$ cat config.mk
export PLATFORM = ihp-sg13g2
export DESIGN_NAME = pool_pack_unit
export DESIGN_NICKNAME = d
export VERILOG_FILES = /design/src/rtl/ecg_pkg.sv /design/src/rtl/pool_max_tree.sv /design/src/rtl/pool_pack_unit.sv
export SDC_FILE = /design/constraint.sdc
export NUM_CORES = 1
export LEC_CHECK = 0
export BUFFER_PORTS_ARGS = -buffer_cell sg13g2_buf_2
export CORE_UTILIZATION = 62
export DETAILED_ROUTE_END_ITERATION = 6
export GPL_TIMING_DRIVEN = 0
export PLACE_DENSITY = 0.88
export SLEW_MARGIN = 20
export SYNTH_ARGS = -nofsm -noshare
export SYNTH_HDL_FRONTEND = slang
export SYNTH_SLANG_ARGS = --single-unit
$ cat constraint.sdc
create_clock -name clk_cal -period 6.1 [get_ports clk_cal]
set_input_delay 1.22 -clock clk_cal [delete_from_list [all_inputs] [get_ports clk_cal]]
set_output_delay 1.22 -clock clk_cal [all_outputs]
set_load 0.03 [all_outputs]
$ cat src/rtl/ecg_pkg.sv
// Shared definitions for the pooling/packing datapath: widths, controller
// state codes, legal window sizes and the layer-end FSM state type.
package ecg_pkg;

   localparam int BYTE_W   = 8;
   localparam int HALF_W   = 32;
   localparam int EIGHTB_W = 64;
   localparam int LANES    = EIGHTB_W / BYTE_W;

   localparam logic [5:0] CS_CAL       = 6'd4;
   localparam logic [5:0] CS_LAYER_END = 6'd8;

   localparam logic [3:0] P_2 = 4'd2;
   localparam logic [3:0] P_4 = 4'd4;
   localparam logic [3:0] P_5 = 4'd5;
   localparam logic [3:0] P_8 = 4'd8;

   typedef enum logic [1:0] {
      ST_RUN   = 2'd0,
      ST_DRAIN = 2'd1,
      ST_FLUSH = 2'd2
   } pool_state_e;

   function automatic logic p_legal(input logic [3:0] p);
      return (p == P_2) || (p == P_4) || (p == P_5) || (p == P_8);
   endfunction

   function automatic logic signed [BYTE_W-1:0] smax8(input logic signed [BYTE_W-1:0] a,
                                                      input logic signed [BYTE_W-1:0] b);
      return (a > b) ? a : b;
   endfunction

endpackage

$ cat src/rtl/pool_max_tree.sv
// Masked signed int8 max over one 8-byte window, split into a pairwise first
// level and a 4-to-1 second level so a pipeline register can sit between them.
module pool_max_tree
   import ecg_pkg::*;
(
   input  logic [EIGHTB_W-1:0]      win_i,
   input  logic [3:0]               p_i,
   output logic [HALF_W-1:0]        pair_o,
   input  logic [HALF_W-1:0]        pair_i,
   output logic signed [BYTE_W-1:0] max_o
);

   logic signed [BYTE_W-1:0] masked [LANES];
   logic signed [BYTE_W-1:0] m01;
   logic signed [BYTE_W-1:0] m23;

   // Bytes beyond the window size become -128 so they never win.
   always_comb begin
      for (int i = 0; i < LANES; i++) begin
         masked[i] = (4'(i) < p_i) ? win_i[i*BYTE_W +: BYTE_W] : 8'h80;
      end
      pair_o = '0;
      for (int k = 0; k < LANES/2; k++) begin
         pair_o[k*BYTE_W +: BYTE_W] = smax8(masked[2*k], masked[2*k+1]);
      end
   end

   always_comb begin
      m01   = smax8(pair_i[0*BYTE_W +: BYTE_W], pair_i[1*BYTE_W +: BYTE_W]);
      m23   = smax8(pair_i[2*BYTE_W +: BYTE_W], pair_i[3*BYTE_W +: BYTE_W]);
      max_o = smax8(m01, m23);
   end

endmodule

$ cat src/rtl/pool_pack_unit.sv
// Two-stage max-pool (optional ReLU) followed by an 8-lane byte packer that
// emits 64-bit SRAM write words and flushes a partial word at layer end.
module pool_pack_unit
   import ecg_pkg::*;
#(
   parameter int         ADDR_W       = 10,
   parameter logic [5:0] LAYER_END_CS = CS_LAYER_END,
   parameter logic [5:0] CAL_CS       = CS_CAL
)(
   input  logic                clk_cal,
   input  logic                rst_cal_n,
   input  logic [5:0]          or_cs,
   input  logic [EIGHTB_W-1:0] pool_idata,
   input  logic                pool_idata_vld,
   input  logic [3:0]          P,
   input  logic                relu_en,
   output logic [EIGHTB_W-1:0] pool_wdata,
   output logic [LANES-1:0]    pool_wbe,
   output logic                pool_wdata_vld,
   output logic [ADDR_W-1:0]   pool_waddr,
   output logic                pool_busy,
   output logic                pool_err
);

   function automatic logic signed [BYTE_W-1:0] relu8(input logic signed [BYTE_W-1:0] x,
                                                      input logic en);
      return (en && (x < 0)) ? 8'sd0 : x;
   endfunction

   pool_state_e              state_q, state_d;
   logic                     end_cs_q, end_cs_d, end_now, accept;
   logic [HALF_W-1:0]        pair_w, pair_p1_q, pair_p1_d;
   logic                     vld_p1_q, vld_p1_d, vld_p2_q, vld_p2_d;
   logic signed [BYTE_W-1:0] max_w, res_p2_q, res_p2_d;
   logic [2:0]               pack_cnt_q, pack_cnt_d;
   logic [EIGHTB_W-1:0]      pack_word_q, pack_word_d;
   logic [EIGHTB_W-1:0]      wdata_q, wdata_d;
   logic [LANES-1:0]         wbe_q, wbe_d;
   logic                     wvld_q, wvld_d;
   logic                     flush_strobe_q, flush_strobe_d;
   logic [ADDR_W-1:0]        waddr_q, waddr_d;
   logic                     err_q, err_d;

   pool_max_tree u_max_tree (
      .win_i  (pool_idata),
      .p_i    (P),
      .pair_o (pair_w),
      .pair_i (pair_p1_q),
      .max_o  (max_w)
   );

   always_comb begin
      end_now        = (or_cs == LAYER_END_CS);
      accept         = pool_idata_vld && (state_q == ST_RUN) && p_legal(P);
      state_d        = state_q;
      end_cs_d       = end_now;
      // Stage 1: pairwise maxes of the masked window
      pair_p1_d      = accept ? pair_w : pair_p1_q;
      vld_p1_d       = accept;
      // Stage 2: final max and ReLU
      vld_p2_d       = vld_p1_q;
      res_p2_d       = vld_p1_q ? relu8(max_w, relu_en) : res_p2_q;
      pack_cnt_d     = pack_cnt_q;
      pack_word_d    = pack_word_q;
      wdata_d        = wdata_q;
      wbe_d          = wbe_q;
      wvld_d         = 1'b0;
      flush_strobe_d = 1'b0;
      waddr_d        = waddr_q;
      err_d          = err_q;

      if (pool_idata_vld && (state_q == ST_RUN) && !p_legal(P)) begin
         err_d = 1'b1;
      end

      // Packer: lanes fill in order; the word is cleared once emitted so a
      // partial flush naturally carries zeros in its unused lanes.
      if (vld_p2_q) begin
         pack_word_d[{pack_cnt_q, 3'b000} +: BYTE_W] = res_p2_q;
         pack_cnt_d = pack_cnt_q + 3'd1;
         if (pack_cnt_q == 3'd7) begin
            wdata_d     = pack_word_d;
            wbe_d       = 8'hFF;
            wvld_d      = 1'b1;
            pack_word_d = '0;
         end
      end

      // Address advances after the strobe; a flush strobe resets it instead.
      if (wvld_q) begin
         waddr_d = flush_strobe_q ? '0 : waddr_q + 1'b1;
      end

      unique case (state_q)
         ST_RUN: begin
            if (end_now && !end_cs_q) state_d = ST_DRAIN;
         end
         ST_DRAIN: begin
            if (!vld_p1_q && !vld_p2_q) state_d = ST_FLUSH;
         end
         ST_FLUSH: begin
            if (pack_cnt_q != 3'd0) begin
               wdata_d        = pack_word_q;
               wbe_d          = (8'd1 << pack_cnt_q) - 8'd1;
               wvld_d         = 1'b1;
               flush_strobe_d = 1'b1;
            end else begin
               waddr_d = '0;
            end
            pack_cnt_d  = 3'd0;
            pack_word_d = '0;
            err_d       = 1'b0;
            state_d     = ST_RUN;
         end
         default: state_d = ST_RUN;
      endcase
   end

   always_ff @(posedge clk_cal or negedge rst_cal_n) begin
      if (!rst_cal_n) begin
         state_q        <= ST_RUN;
         end_cs_q       <= 1'b0;
         pair_p1_q      <= '0;
         vld_p1_q       <= 1'b0;
         vld_p2_q       <= 1'b0;
         res_p2_q       <= '0;
         pack_cnt_q     <= '0;
         pack_word_q    <= '0;
         wdata_q        <= '0;
         wbe_q          <= '0;
         wvld_q         <= 1'b0;
         flush_strobe_q <= 1'b0;
         waddr_q        <= '0;
         err_q          <= 1'b0;
      end else begin
         state_q        <= state_d;
         end_cs_q       <= end_cs_d;
         pair_p1_q      <= pair_p1_d;
         vld_p1_q       <= vld_p1_d;
         vld_p2_q       <= vld_p2_d;
         res_p2_q       <= res_p2_d;
         pack_cnt_q     <= pack_cnt_d;
         pack_word_q    <= pack_word_d;
         wdata_q        <= wdata_d;
         wbe_q          <= wbe_d;
         wvld_q         <= wvld_d;
         flush_strobe_q <= flush_strobe_d;
         waddr_q        <= waddr_d;
         err_q          <= err_d;
      end
   end

   assign pool_wdata     = wdata_q;
   assign pool_wbe       = wbe_q;
   assign pool_wdata_vld = wvld_q;
   assign pool_waddr     = waddr_q;
   assign pool_err       = err_q;
   assign pool_busy      = vld_p1_q | vld_p2_q | (pack_cnt_q != 3'd0) | (state_q != ST_RUN);

endmodule

==> summary.txt, run 1 <==
STA
  • Clk_skew: 0.01193 ns
  • Number of max-fanout violations in the final report: 1
  • Pins Over Slew Limit: 0
  • Worst Slack Setup Final: 2.980 ns
  • Total setup violations reported at the end of the flow: 0
  • Crit path time final: 3.120 ns
  • Fmax: 320.6 MHz
  • Crit share post-route: 51.14%
  • Setup repair after global routing missed its margin: false
  • Hold_ws: 0.2043 ns
  • Tightest slew margin relative to the limit: 73.03%
  • Transition time at the pin with the least slew margin: 0.6762 ns
  • TNS Setup: 0 ns
  • Endpoints failing hold: 0

Yosys
  • Yosys cell types: 38
  • Post-Syn Instances: 1,063
  • Mean instance size in the synthesized netlist: 17.22 um2
  • Share of synthesized area occupied by flip-flops and latches: 52.72%
  • Area contributors post-synth: dfrbpq_1 (53%), mux2_1 (10%), a22oi_1 (4.6%), o21ai_1 (3.5%), a21oi_1 (3.4%)
  • Predominant post-synthesis flop cell: dfrbpq_1
  • Synth Cell Area: 18,310 um2
  • Commonest cells post-synth: dfrbpq_1 (197), inv_1 (104), mux2_1 (101)
  • Yosys warnings: 1
  • Mapped Nets: 1,141
  • Flops & latches, synth: 197
  • Most area-hungry cell type in the Yosys netlist: dfrbpq_1
  • Most frequent cell after synthesis: dfrbpq_1
  • Synth top area share: 52.72%

Die
  • Initial Utilization: 62.81%
  • Count of inserted tapcells: 0
  • Cell Rows: 45
  • Area of the die: 42,780 um2
  • Boundary pin count: 163
  • Floorplan core area: 29,150 um2
  • Die height: 206.8 um
  • Die width: 206.8 um

Route
  • Final routed wire length divided by cell count: 29.33 um
  • Routed Metal3 length: 16,630 um
  • Total wirelength of the detailed-routed design: 39,680 um
  • Pre-antenna DRT Iters: 5
  • Post-route ant nets: 0
  • DRT Metal2 WL: 19,820 um
  • Vias per std cell: 6.572
  • Metal4 layer wire length in the routed design: 3213 um
  • 1st-iter DRT viols: 532
  • Vias: 8,892
  • Drt drc: 0

Worst setup path
  • Cell family with most CP delay: buffers and inverters
  • Reg2Reg Launch Point: pack_cnt_q[1]
  • Critical path's most frequent cell: buf_1
  • Type of the worst setup path: in -> reg
  • Worst Path Buf+Inv: 8
  • Reg-to-reg setup timing slack: 3.54 ns
  • R2r worst-path depth: 14
  • Worst Setup End Kind: flop
  • Endpoint of the most critical register-to-register path: pool_wdata[46]
  • Data arrival time at the worst-slack endpoint: 3.37 ns
  • Cell chain of the critical path: buf_2 -> buf_1 -> buf_1 -> buf_1 -> xor2_1 -> a22oi_1 -> nor4_1 -> buf_1 -> buf_1 -> buf_1 -> buf_1 -> mux2_1
  • Worst path slowest cell: nor4_1
  • Biggest fanout along the worst timing path: 8
  • Largest stage delay on the critical path: 0.40 ns
  • Number of logic stages on the critical path including buffering: 12
  • Category of the worst setup path launch point: input pin
  • Worst Setup SP: P[3]
  • Worst setup path end: pair_p1_q[31]
  • Required time at the endpoint of the critical path: 6.35 ns

Clocking
  • Maximum clock insertion buffer count: 3
  • CTS resizes: 0
  • Master cell of the clock root buffer: buf_8
  • Post CTS Setup Buffer Count: 0
  • CTS HTree Levels: 5
  • Clock tree from TritonCTS: built
  • CTS Buf Count: 49
  • CTS clock-pin slew for the worst setup and hold paths: 0.03 ns
  • CTS Hold Buffers Added: 0
  • Clk Latency, worst-skew pair: 0.37 ns
  • # clock sinks: 197

Outcome
  • Status: finished, violations left
  • Failing checks: max-fanout violations

Place
  • Sum of net half-perimeters after detailed placement: 29,220 um
  • Input/output buffers: 159
  • Worst Setup Slack post-DPL: 2.617 ns
  • Routability cong.: 0.6090

Global routing
  • Metal4 GRT Util: 1.998%
  • Total global routing track utilization: 12.25%
  • Metal2 capacity usage during global routing: 30.70%
  • Wire length of the first global-routing pass: 60,850 um
  • Metal3 Resource Use GR: 17.88%
  • Number of global-route vias before repair: 8,821
  • Initial antenna violation count: 0
  • Gr ovfl total: 0
  • Largest net degree at the start of global routing: 17
  • Busiest metal layer after global routing: Metal2

Run
  • Max Cap Viol: 0

Cells and area
  • Nets: 1,428
  • Area Growth Syn to Fin: 19.29%
  • Share of post-route cells with drive strength above 1: 18.26%
  • Final antenna diode count: 0

Power and ir drop
  • Pleak: 637.6 nW
  • Power density over the cells: 213.9 nW/um2
  • Peak VDD IR: 0.003696 V

Worst hold path
  • Hold WC Path Type: reg -> reg
area by class of cell:
type                    count  area (um2)
fillers                  1130        7307
plain buffers              64       586.1
flip-flops and latches    197        9651
multi-input cells         698        7506
clock inverters             5       27.22
inverters                 104       566.1
clock buffers              49        1504
repair buffers            236        2001
worst min path at each step:
| stage | to | depth (start not counted) | startpoint |
|---|---|---|---|
| after floorplan | vld_p2_q | 0 | vld_p1_q |
| after global placement | vld_p2_q | 0 | vld_p1_q |
| after detailed placement | vld_p2_q | 0 | vld_p1_q |
| after CTS | vld_p2_q | 0 | vld_p1_q |
| after global routing | vld_p2_q | 0 | vld_p1_q |
| final | vld_p2_q | 0 | vld_p1_q |
stage by stage:
step                util (%)  cell area, um2  power (mW)  cells
floorplan                  -           18310       3.093   1063
global placement       67.76           19750       3.390   1222
detailed placement     69.68           20310       3.462   1299
CTS                    74.93           21840       4.658   1353
global route           74.93           21840       4.849   1353
finish                 74.93           21840       4.671   1353
power by group:
part | total, mW | switching (mW) | internal, mW
logic | 1.15 | 0.669 | 0.479
clock network | 1.18 | 0.402 | 0.781
registers | 2.34 | 0.145 | 2.19
logic make-up (layout without fill, tap and decap cells):
group	after synthesis	after routing	synth area share [%]
AND/OR/NAND/NOR	326	326	15.37
AO/OA/AOI/OAI	256	256	14.41
flip-flops	197	197	52.72
buffers and inverters	168	458	6.294
multiplexers	101	101	10.01
XOR/XNOR	15	15	1.189
state kept, by name (all words and copies together) (netlist names):
| signal | flops |
|---|---|
| pack_word_q | 64 |
| pool_wdata | 64 |
| pair_p1_q | 32 |
| pool_waddr | 10 |
| pool_wbe | 8 |
| res_p2_q | 8 |
| pack_cnt_q | 3 |
| state_q | 2 |
| end_cs_q | 1 |
| flush_strobe_q | 1 |
| pool_err | 1 |
| pool_wdata_vld | 1 |
| vld_p1_q | 1 |
| vld_p2_q | 1 |
cell usage in the layout (no fill, tap or decap), types with 19 or more instances in the layout:
| cell type | instances |
|---|---|
| dfrbpq_1 | 197 |
| buf_2 | 171 |
| buf_1 | 119 |
| inv_1 | 109 |
| mux2_1 | 101 |
| nand2_1 | 82 |
| a22oi_1 | 78 |
| o21ai_1 | 70 |
| a21oi_1 | 69 |
| nor2_1 | 68 |
| buf_8 | 36 |
| and2_1 | 33 |
| nand3_1 | 33 |
| nor2b_1 | 26 |
| nand2b_1 | 24 |
| a21o_1 | 19 |
routing by layer:
layer   part of all wire [%]  up-vias
Metal1                     -     4415
Metal2                    50     4103
Metal3                    42      368
Metal4                   8.1        6
Metal5                 0.030        -
worst register-to-register path: stages (launching register included):
cell      delay, ns
dfrbpq_1       0.17
buf_1          0.07
buf_1          0.17
inv_1          0.16
nor2_1         0.26
nand2_1        0.09
buf_1          0.12
buf_1          0.17
nand2_1        0.08
buf_1          0.13
buf_2          0.14
buf_1          0.23
buf_1          0.18
buf_1          0.25
mux2_1         0.22
(Power assumes the default switching activity.)
==> inputs of run 2 (changes only) <==
Settings changed: ABC_AREA set to 1, CORE_UTILIZATION 62 to 58, PLACE_DENSITY 0.88 to 0.82.
Clock period 6.1 ns to 3.1 ns, I/O delays scaled along.
==> summary.txt, run 2 <==
Cells and area
  • Filler-free cell count of the finished design: 1,757
  • Nets: 1,832
  • Most common cell after layout, fill and taps aside: nand2_1
  • Share of post-route cells with drive strength above 1: 14.17%
  • Area Growth Syn to Fin: 19.15%
  • Final antenna diode count: 0
  • Leading cell types in the layout, fill and taps excluded: nand2_1 (482), dfrbpq_1 (197), o21ai_1 (193), buf_2 (168), inv_1 (161)

STA
  • Clk_skew: 0.005906 ns
  • Worst Slack Setup Final: 0.6549 ns
  • Pins Over Slew Limit: 0
  • Endpoints failing hold: 0
  • Number of max-fanout violations in the final report: 1
  • Total setup violations reported at the end of the flow: 0
  • Fmax: 409.0 MHz
  • Tightest slew margin relative to the limit: 86.64%
  • Transition time at the pin with the least slew margin: 0.3351 ns
  • Crit share post-route: 78.87%
  • Crit path time final: 2.445 ns
  • TNS Setup: 0 ns
  • Setup repair after global routing missed its margin: false

Die
  • Die width: 218.2 um
  • Area of the die: 47,610 um2
  • Count of inserted tapcells: 0
  • Die height: 218.2 um
  • Cell Rows: 48
  • Boundary pin count: 163
  • Initial Utilization: 58.66%
  • Floorplan core area: 33,180 um2

Worst hold path
  • Hold Crit Endpoint: pack_word_q[61]
  • Hold Path Depth: 1
  • Hold WC Path Type: reg -> reg
  • Worst Min Path Start: pack_word_q[61]

Route
  • Drt drc: 0
  • Total wirelength of the detailed-routed design: 44,960 um
  • Vias: 10,860
  • Final routed wire length divided by cell count: 25.59 um
  • Pre-antenna DRT Iters: 5
  • 1st-iter DRT viols: 771
  • Vias per std cell: 6.180
  • Post-route ant nets: 0

Yosys
  • Flops & latches, synth: 197
  • Fraction of the mapped netlist area in simple logic gates: 30.92%
  • Synth top area share: 49.58%
  • XOR/XNOR Fraction of Synth Area: 0.2237%
  • Commonest cells post-synth: nand2_1 (482), dfrbpq_1 (197), o21ai_1 (193)
  • Share of synthesized area occupied by flip-flops and latches: 49.58%
  • Most area-hungry cell type in the Yosys netlist: dfrbpq_1
  • Yosys cell types: 31
  • Mean instance size in the synthesized netlist: 13.51 um2
  • Predominant post-synthesis flop cell: dfrbpq_1
  • Post-Syn Instances: 1,441
  • Main combinational cell family by area after synthesis: simple AND/OR/NAND/NOR gates
  • Mapped Nets: 1,519
  • Post-synthesis mux area share: 0.1864%
  • Synth Cell Area: 19,460 um2
  • Synthesized-area fraction occupied by ao, oa, aoi and oai cells: 11.58%
  • Yosys warnings: 1
  • Most frequent cell after synthesis: nand2_1
  • Area contributors post-synth: dfrbpq_1 (50%), nand2_1 (18%), o21ai_1 (9.0%), nand3_1 (6.9%), inv_1 (4.4%)

Clocking
  • Maximum clock insertion buffer count: 3
  • Post CTS Setup Buffer Count: 0
  • CTS Hold Buffers Added: 0
  • Clock tree from TritonCTS: built
  • CTS resizes: 0
  • Master cell of the clock root buffer: buf_8
  • CTS clock-pin slew for the worst setup and hold paths: 0.03 ns
  • CTS HTree Levels: 5
  • # clock sinks: 197
  • CTS Buf Count: 49
  • Clk Latency, worst-skew pair: 0.37 ns

Power and ir drop
  • Peak VDD IR: 0.01463 V
  • Power density over the cells: 408.0 nW/um2
  • Pleak: 759.8 nW
  • Overall Power: 9.462 mW

Place
  • Sum of net half-perimeters after detailed placement: 35,260 um
  • Routability cong.: 0.5867
  • Placed Cells: 1,703
  • Input/output buffers: 162
  • Worst Setup Slack post-DPL: 0.3054 ns

Outcome
  • Status: finished, violations left
  • Failing checks: max-fanout violations

Worst setup path
  • Required time at the endpoint of the critical path: 3.35 ns
  • R2r worst-path depth: 13
  • Biggest fanout along the worst timing path: 8
  • Cell chain of the critical path: buf_2 -> buf_4 -> buf_1 -> inv_1 -> nand3_1 -> nand2_1 -> a21oi_1 -> buf_2 -> buf_1 -> nand2_1 -> nor3_1 -> o21ai_1 -> a21oi_1 -> o21ai_1 -> nand2_1 -> buf_2 -> buf_1 -> inv_1 -> o21ai_1 -> a21o_1 -> o21ai_1
  • Largest stage delay on the critical path: 0.16 ns
  • Critical path's most frequent cell: o21ai_1
  • Category of the worst setup path launch point: input pin
  • Worst path slowest cell: buf_1
  • Endpoint of the most critical register-to-register path: pool_wdata[45]
  • Worst Path Buf+Inv: 9
  • Worst Setup End Kind: flop
  • Type of the worst setup path: in -> reg
  • Reg-to-reg setup timing slack: 0.83 ns
  • Data arrival time at the worst-slack endpoint: 2.70 ns
  • Cell family with most CP delay: buffers and inverters
  • Reg2Reg Launch Point: pack_cnt_q[1]

Global routing
  • Total global routing track utilization: 12.48%
  • Number of global-route vias before repair: 10,620
  • Gr ovfl total: 0
  • Initial antenna violation count: 0
  • Wire length of the first global-routing pass: 70,570 um
  • Largest net degree at the start of global routing: 17

Run
  • Max Cap Viol: 0
[run 2: cell count changes after synthesis, moves of 29 or more]
cell,previous run,this run
a21oi_1,69,17
a22oi_1,78,24
and2_1,33,4
inv_1,104,156
mux2_1,101,2
nand2_1,82,482
nand3_1,33,148
o21ai_1,70,193
[run 2: how the worst max path moves through the flow]
stage	startpoint	endpoint	slack, ns	cells past startpoint
6_report	P[3]	pair_p1_q[28]	0.65	21
5_1_grt	P[2]	pair_p1_q[3]	0.42	23
4_1_cts	P[2]	pair_p1_q[3]	0.70	23
3_5_place_dp	P[2]	pair_p1_q[3]	0.31	23
3_3_place_gp	rst_cal_n	pair_p1_q[0]	-0.10	1
2_1_floorplan	P[3]	pair_p1_q[27]	1.08	17
[run 2: cells by family (layout without fill, tap and decap cells)]
group           count (synthesis)  in the layout
flops                         197            197
compound gates                241            241
simple gates                  765            765
xor+xnor                        3              3
mux                             2              2
buf+inv                       233            549
[run 2: cell type report]
cell class / count / area, um2
Fill cell: 1644 / 9990
Sequential cell: 197 / 9651
Multi-Input combinational cell: 1011 / 8354
Timing Repair Buffer: 262 / 2195
Clock buffer: 49 / 1504
Inverter: 166 / 925.3
Buffer: 67 / 535.2
Clock inverter: 5 / 27.22
[run 2: worst register-to-register path, delay by kind of cell, from the launching register on]
family | cells | stage delay (ns)
buffers and inverters | 7 | 1.18
DFF | 1 | 0.17
and+or+nand+nor | 6 | 0.80
[run 2: routing by layer]
layer	vias up	GRT usage, %	routed length [um]
Metal5	-	0	39
Metal4	4	0.4527	3258
Metal1	5423	-	-
Metal2	4948	32.06	22570
Metal3	484	18.89	19090
[run 2: where the power goes]
part | internal (mW) | switching [mW] | total (mW)
clock network | 1.54 | 0.768 | 2.30
registers | 4.42 | 0.311 | 4.73
logic | 0.812 | 1.61 | 2.42
[run 2: per-stage QoR]
step                      area, um2  utilization, %  hold slack, ns
after floorplan               19460               -          0.2329
after global placement        20930           63.09          0.2659
after detailed placement      21660           65.28          0.2684
after CTS                     23190           69.89          0.2770
after global routing          23190           69.89          0.2866
final                         23190           69.89          0.2748
==> inputs of run 3 (changes only) <==
Settings changed: ABC_AREA 1 to 0, CORE_UTILIZATION 58 to 57.
Clock period 3.1 ns to 2.5 ns, I/O delays scaled along.
==> summary.txt, run 3 (synthesized netlist as in run 1, its figures left out) <==
Clocking
  • CTS Buf Count: 49
  • Maximum clock insertion buffer count: 3
  • Post CTS Setup Buffer Count: 0
  • Clock tree from TritonCTS: built
  • Clk Latency, worst-skew pair: 0.37 ns
  • CTS resizes: 0
  • CTS Hold Buffers Added: 0
  • CTS clock-pin slew for the worst setup and hold paths: 0.03 ns
  • CTS HTree Levels: 5
  • # clock sinks: 197
  • Master cell of the clock root buffer: buf_8

Route
  • Total wirelength of the detailed-routed design: 37,650 um
  • Pre-antenna DRT Iters: 5
  • Vias: 8,689
  • Post-route ant nets: 0
  • Vias per std cell: 6.417
  • 1st-iter DRT viols: 503
  • Drt drc: 0
  • Final routed wire length divided by cell count: 27.80 um

Worst setup path
  • Type of the worst setup path: reg -> reg
  • Worst Setup End Kind: flop
  • Data arrival time at the worst-slack endpoint: 2.59 ns
  • Biggest fanout along the worst timing path: 8
  • Required time at the endpoint of the critical path: 2.75 ns
  • Category of the worst setup path launch point: flop

Cells and area
  • Filler cell count in the final layout: 1,431
  • Most common cell after layout, fill and taps aside: dfrbpq_1
  • Sequential cell area: 9651 um2
  • Leading cell types in the layout, fill and taps excluded: dfrbpq_1 (197), buf_2 (172), buf_1 (119), inv_1 (109), mux2_1 (101)
  • Area of all placed cells without fillers: 21,870 um2
  • Share of post-route cells with drive strength above 1: 18.46%
  • Area of the multi-input gates: 7521 um2
  • Area Growth Syn to Fin: 19.42%
  • Final antenna diode count: 0
  • Nets: 1,429

Place
  • Sum of net half-perimeters after detailed placement: 28,360 um
  • Worst Setup Slack post-DPL: -0.2543 ns
  • Routability cong.: 0.5929
  • Placed cell areas: 20,320 um2
  • Input/output buffers: 159

Power and ir drop
  • Power density over the cells: 517.6 nW/um2
  • Peak VDD IR: 0.01352 V
  • Pleak: 774.5 nW
  • Overall Power: 11.32 mW

STA
  • TNS Setup: 0 ns
  • Endpoints failing hold: 0
  • Crit path time final: 2.348 ns
  • Total setup violations reported at the end of the flow: 0
  • Clk_skew: 0.008012 ns
  • Transition time at the pin with the least slew margin: 0.6630 ns
  • Tightest slew margin relative to the limit: 73.56%
  • Crit share post-route: 93.94%
  • Hold_ws: 0.2082 ns
  • Worst Slack Setup Final: 0.1515 ns
  • Pins Over Slew Limit: 0
  • Fmax: 425.8 MHz
  • Number of max-fanout violations in the final report: 1

Worst hold path
  • Hold WC Path Type: reg -> reg

Global routing
  • Gr ovfl total: 0
  • Wire length of the first global-routing pass: 58,260 um
  • Total global routing track utilization: 10.83%
  • Number of global-route vias before repair: 8,750
  • Largest net degree at the start of global routing: 17
  • Initial antenna violation count: 0

Outcome
  • Failing checks: max-fanout violations
  • Status: finished, violations left

Die
  • Die height: 214.2 um
  • Die width: 214.2 um
  • Floorplan core area: 31,720 um2
  • Count of inserted tapcells: 0
  • Boundary pin count: 163
  • Cell Rows: 47
  • Area of the die: 45,890 um2
  • Initial Utilization: 57.72%

Run
  • Max Cap Viol: 0
## run 3: path summary, 6_finish.rpt
check                            endpoint  slack, ns  cells past startpoint     startpoint
setup / recovery            pool_wdata[2]       0.15                     14  pack_cnt_q[1]
max in group asynchronous  pack_word_q[5]       1.10                      6      rst_cal_n
hold reg to reg                  vld_p2_q       0.21                      0       vld_p1_q
hold / removal                   vld_p2_q       0.21                      0       vld_p1_q
min in group asynchronous        vld_p2_q       0.50                      2      rst_cal_n
setup reg to reg            pool_wdata[2]       0.15                     14  pack_cnt_q[1]
## run 3: stage by stage
stage,cells,utilization (%)
floorplan,1063,-
global placement,1222,62.26
detailed placement,1300,64.05
CTS,1354,68.87
global route,1354,68.93
finish,1354,68.93
## run 3: power by group
group	switching (mW)	internal, mW	total (mW)
sequential	0.336	5.35	5.69
clock	0.946	1.90	2.85
combinational	1.60	1.17	2.78
total	2.89	8.43	11.3
## run 3: final cells by class
class                           instances  area share, %
Timing Repair Buffer                  237          9.194
Clock buffer                           49          6.879
Clock inverter                          5         0.1245
Buffer                                 64          2.680
Inverter                              104          2.589
Multi-Input combinational cell        698          34.40
Sequential cell                       197          44.14
## run 3: per-layer routing
| metal | wire length (um) | up-vias | track usage (%) | share of wire [%] |
|---|---|---|---|---|
| Metal1 | - | 4417 | - | - |
| Metal2 | 18990 | 4023 | 26.48 | 50 |
| Metal3 | 16740 | 247 | 16.95 | 44 |
| Metal4 | 1914 | 2 | 0.9252 | 5.1 |
| Metal5 | 2 | - | 0 | 0.0053 |
## run 3: worst max-delay path, cell delays in order, from the launching register on
cell,delay (ns)
dfrbpq_1,0.17
buf_1,0.08
buf_1,0.16
inv_1,0.16
nor2_2,0.16
nand2_1,0.07
buf_1,0.11
buf_1,0.16
nand2_1,0.07
buf_1,0.12
buf_2,0.13
buf_1,0.21
buf_1,0.18
buf_1,0.23
mux2_1,0.22
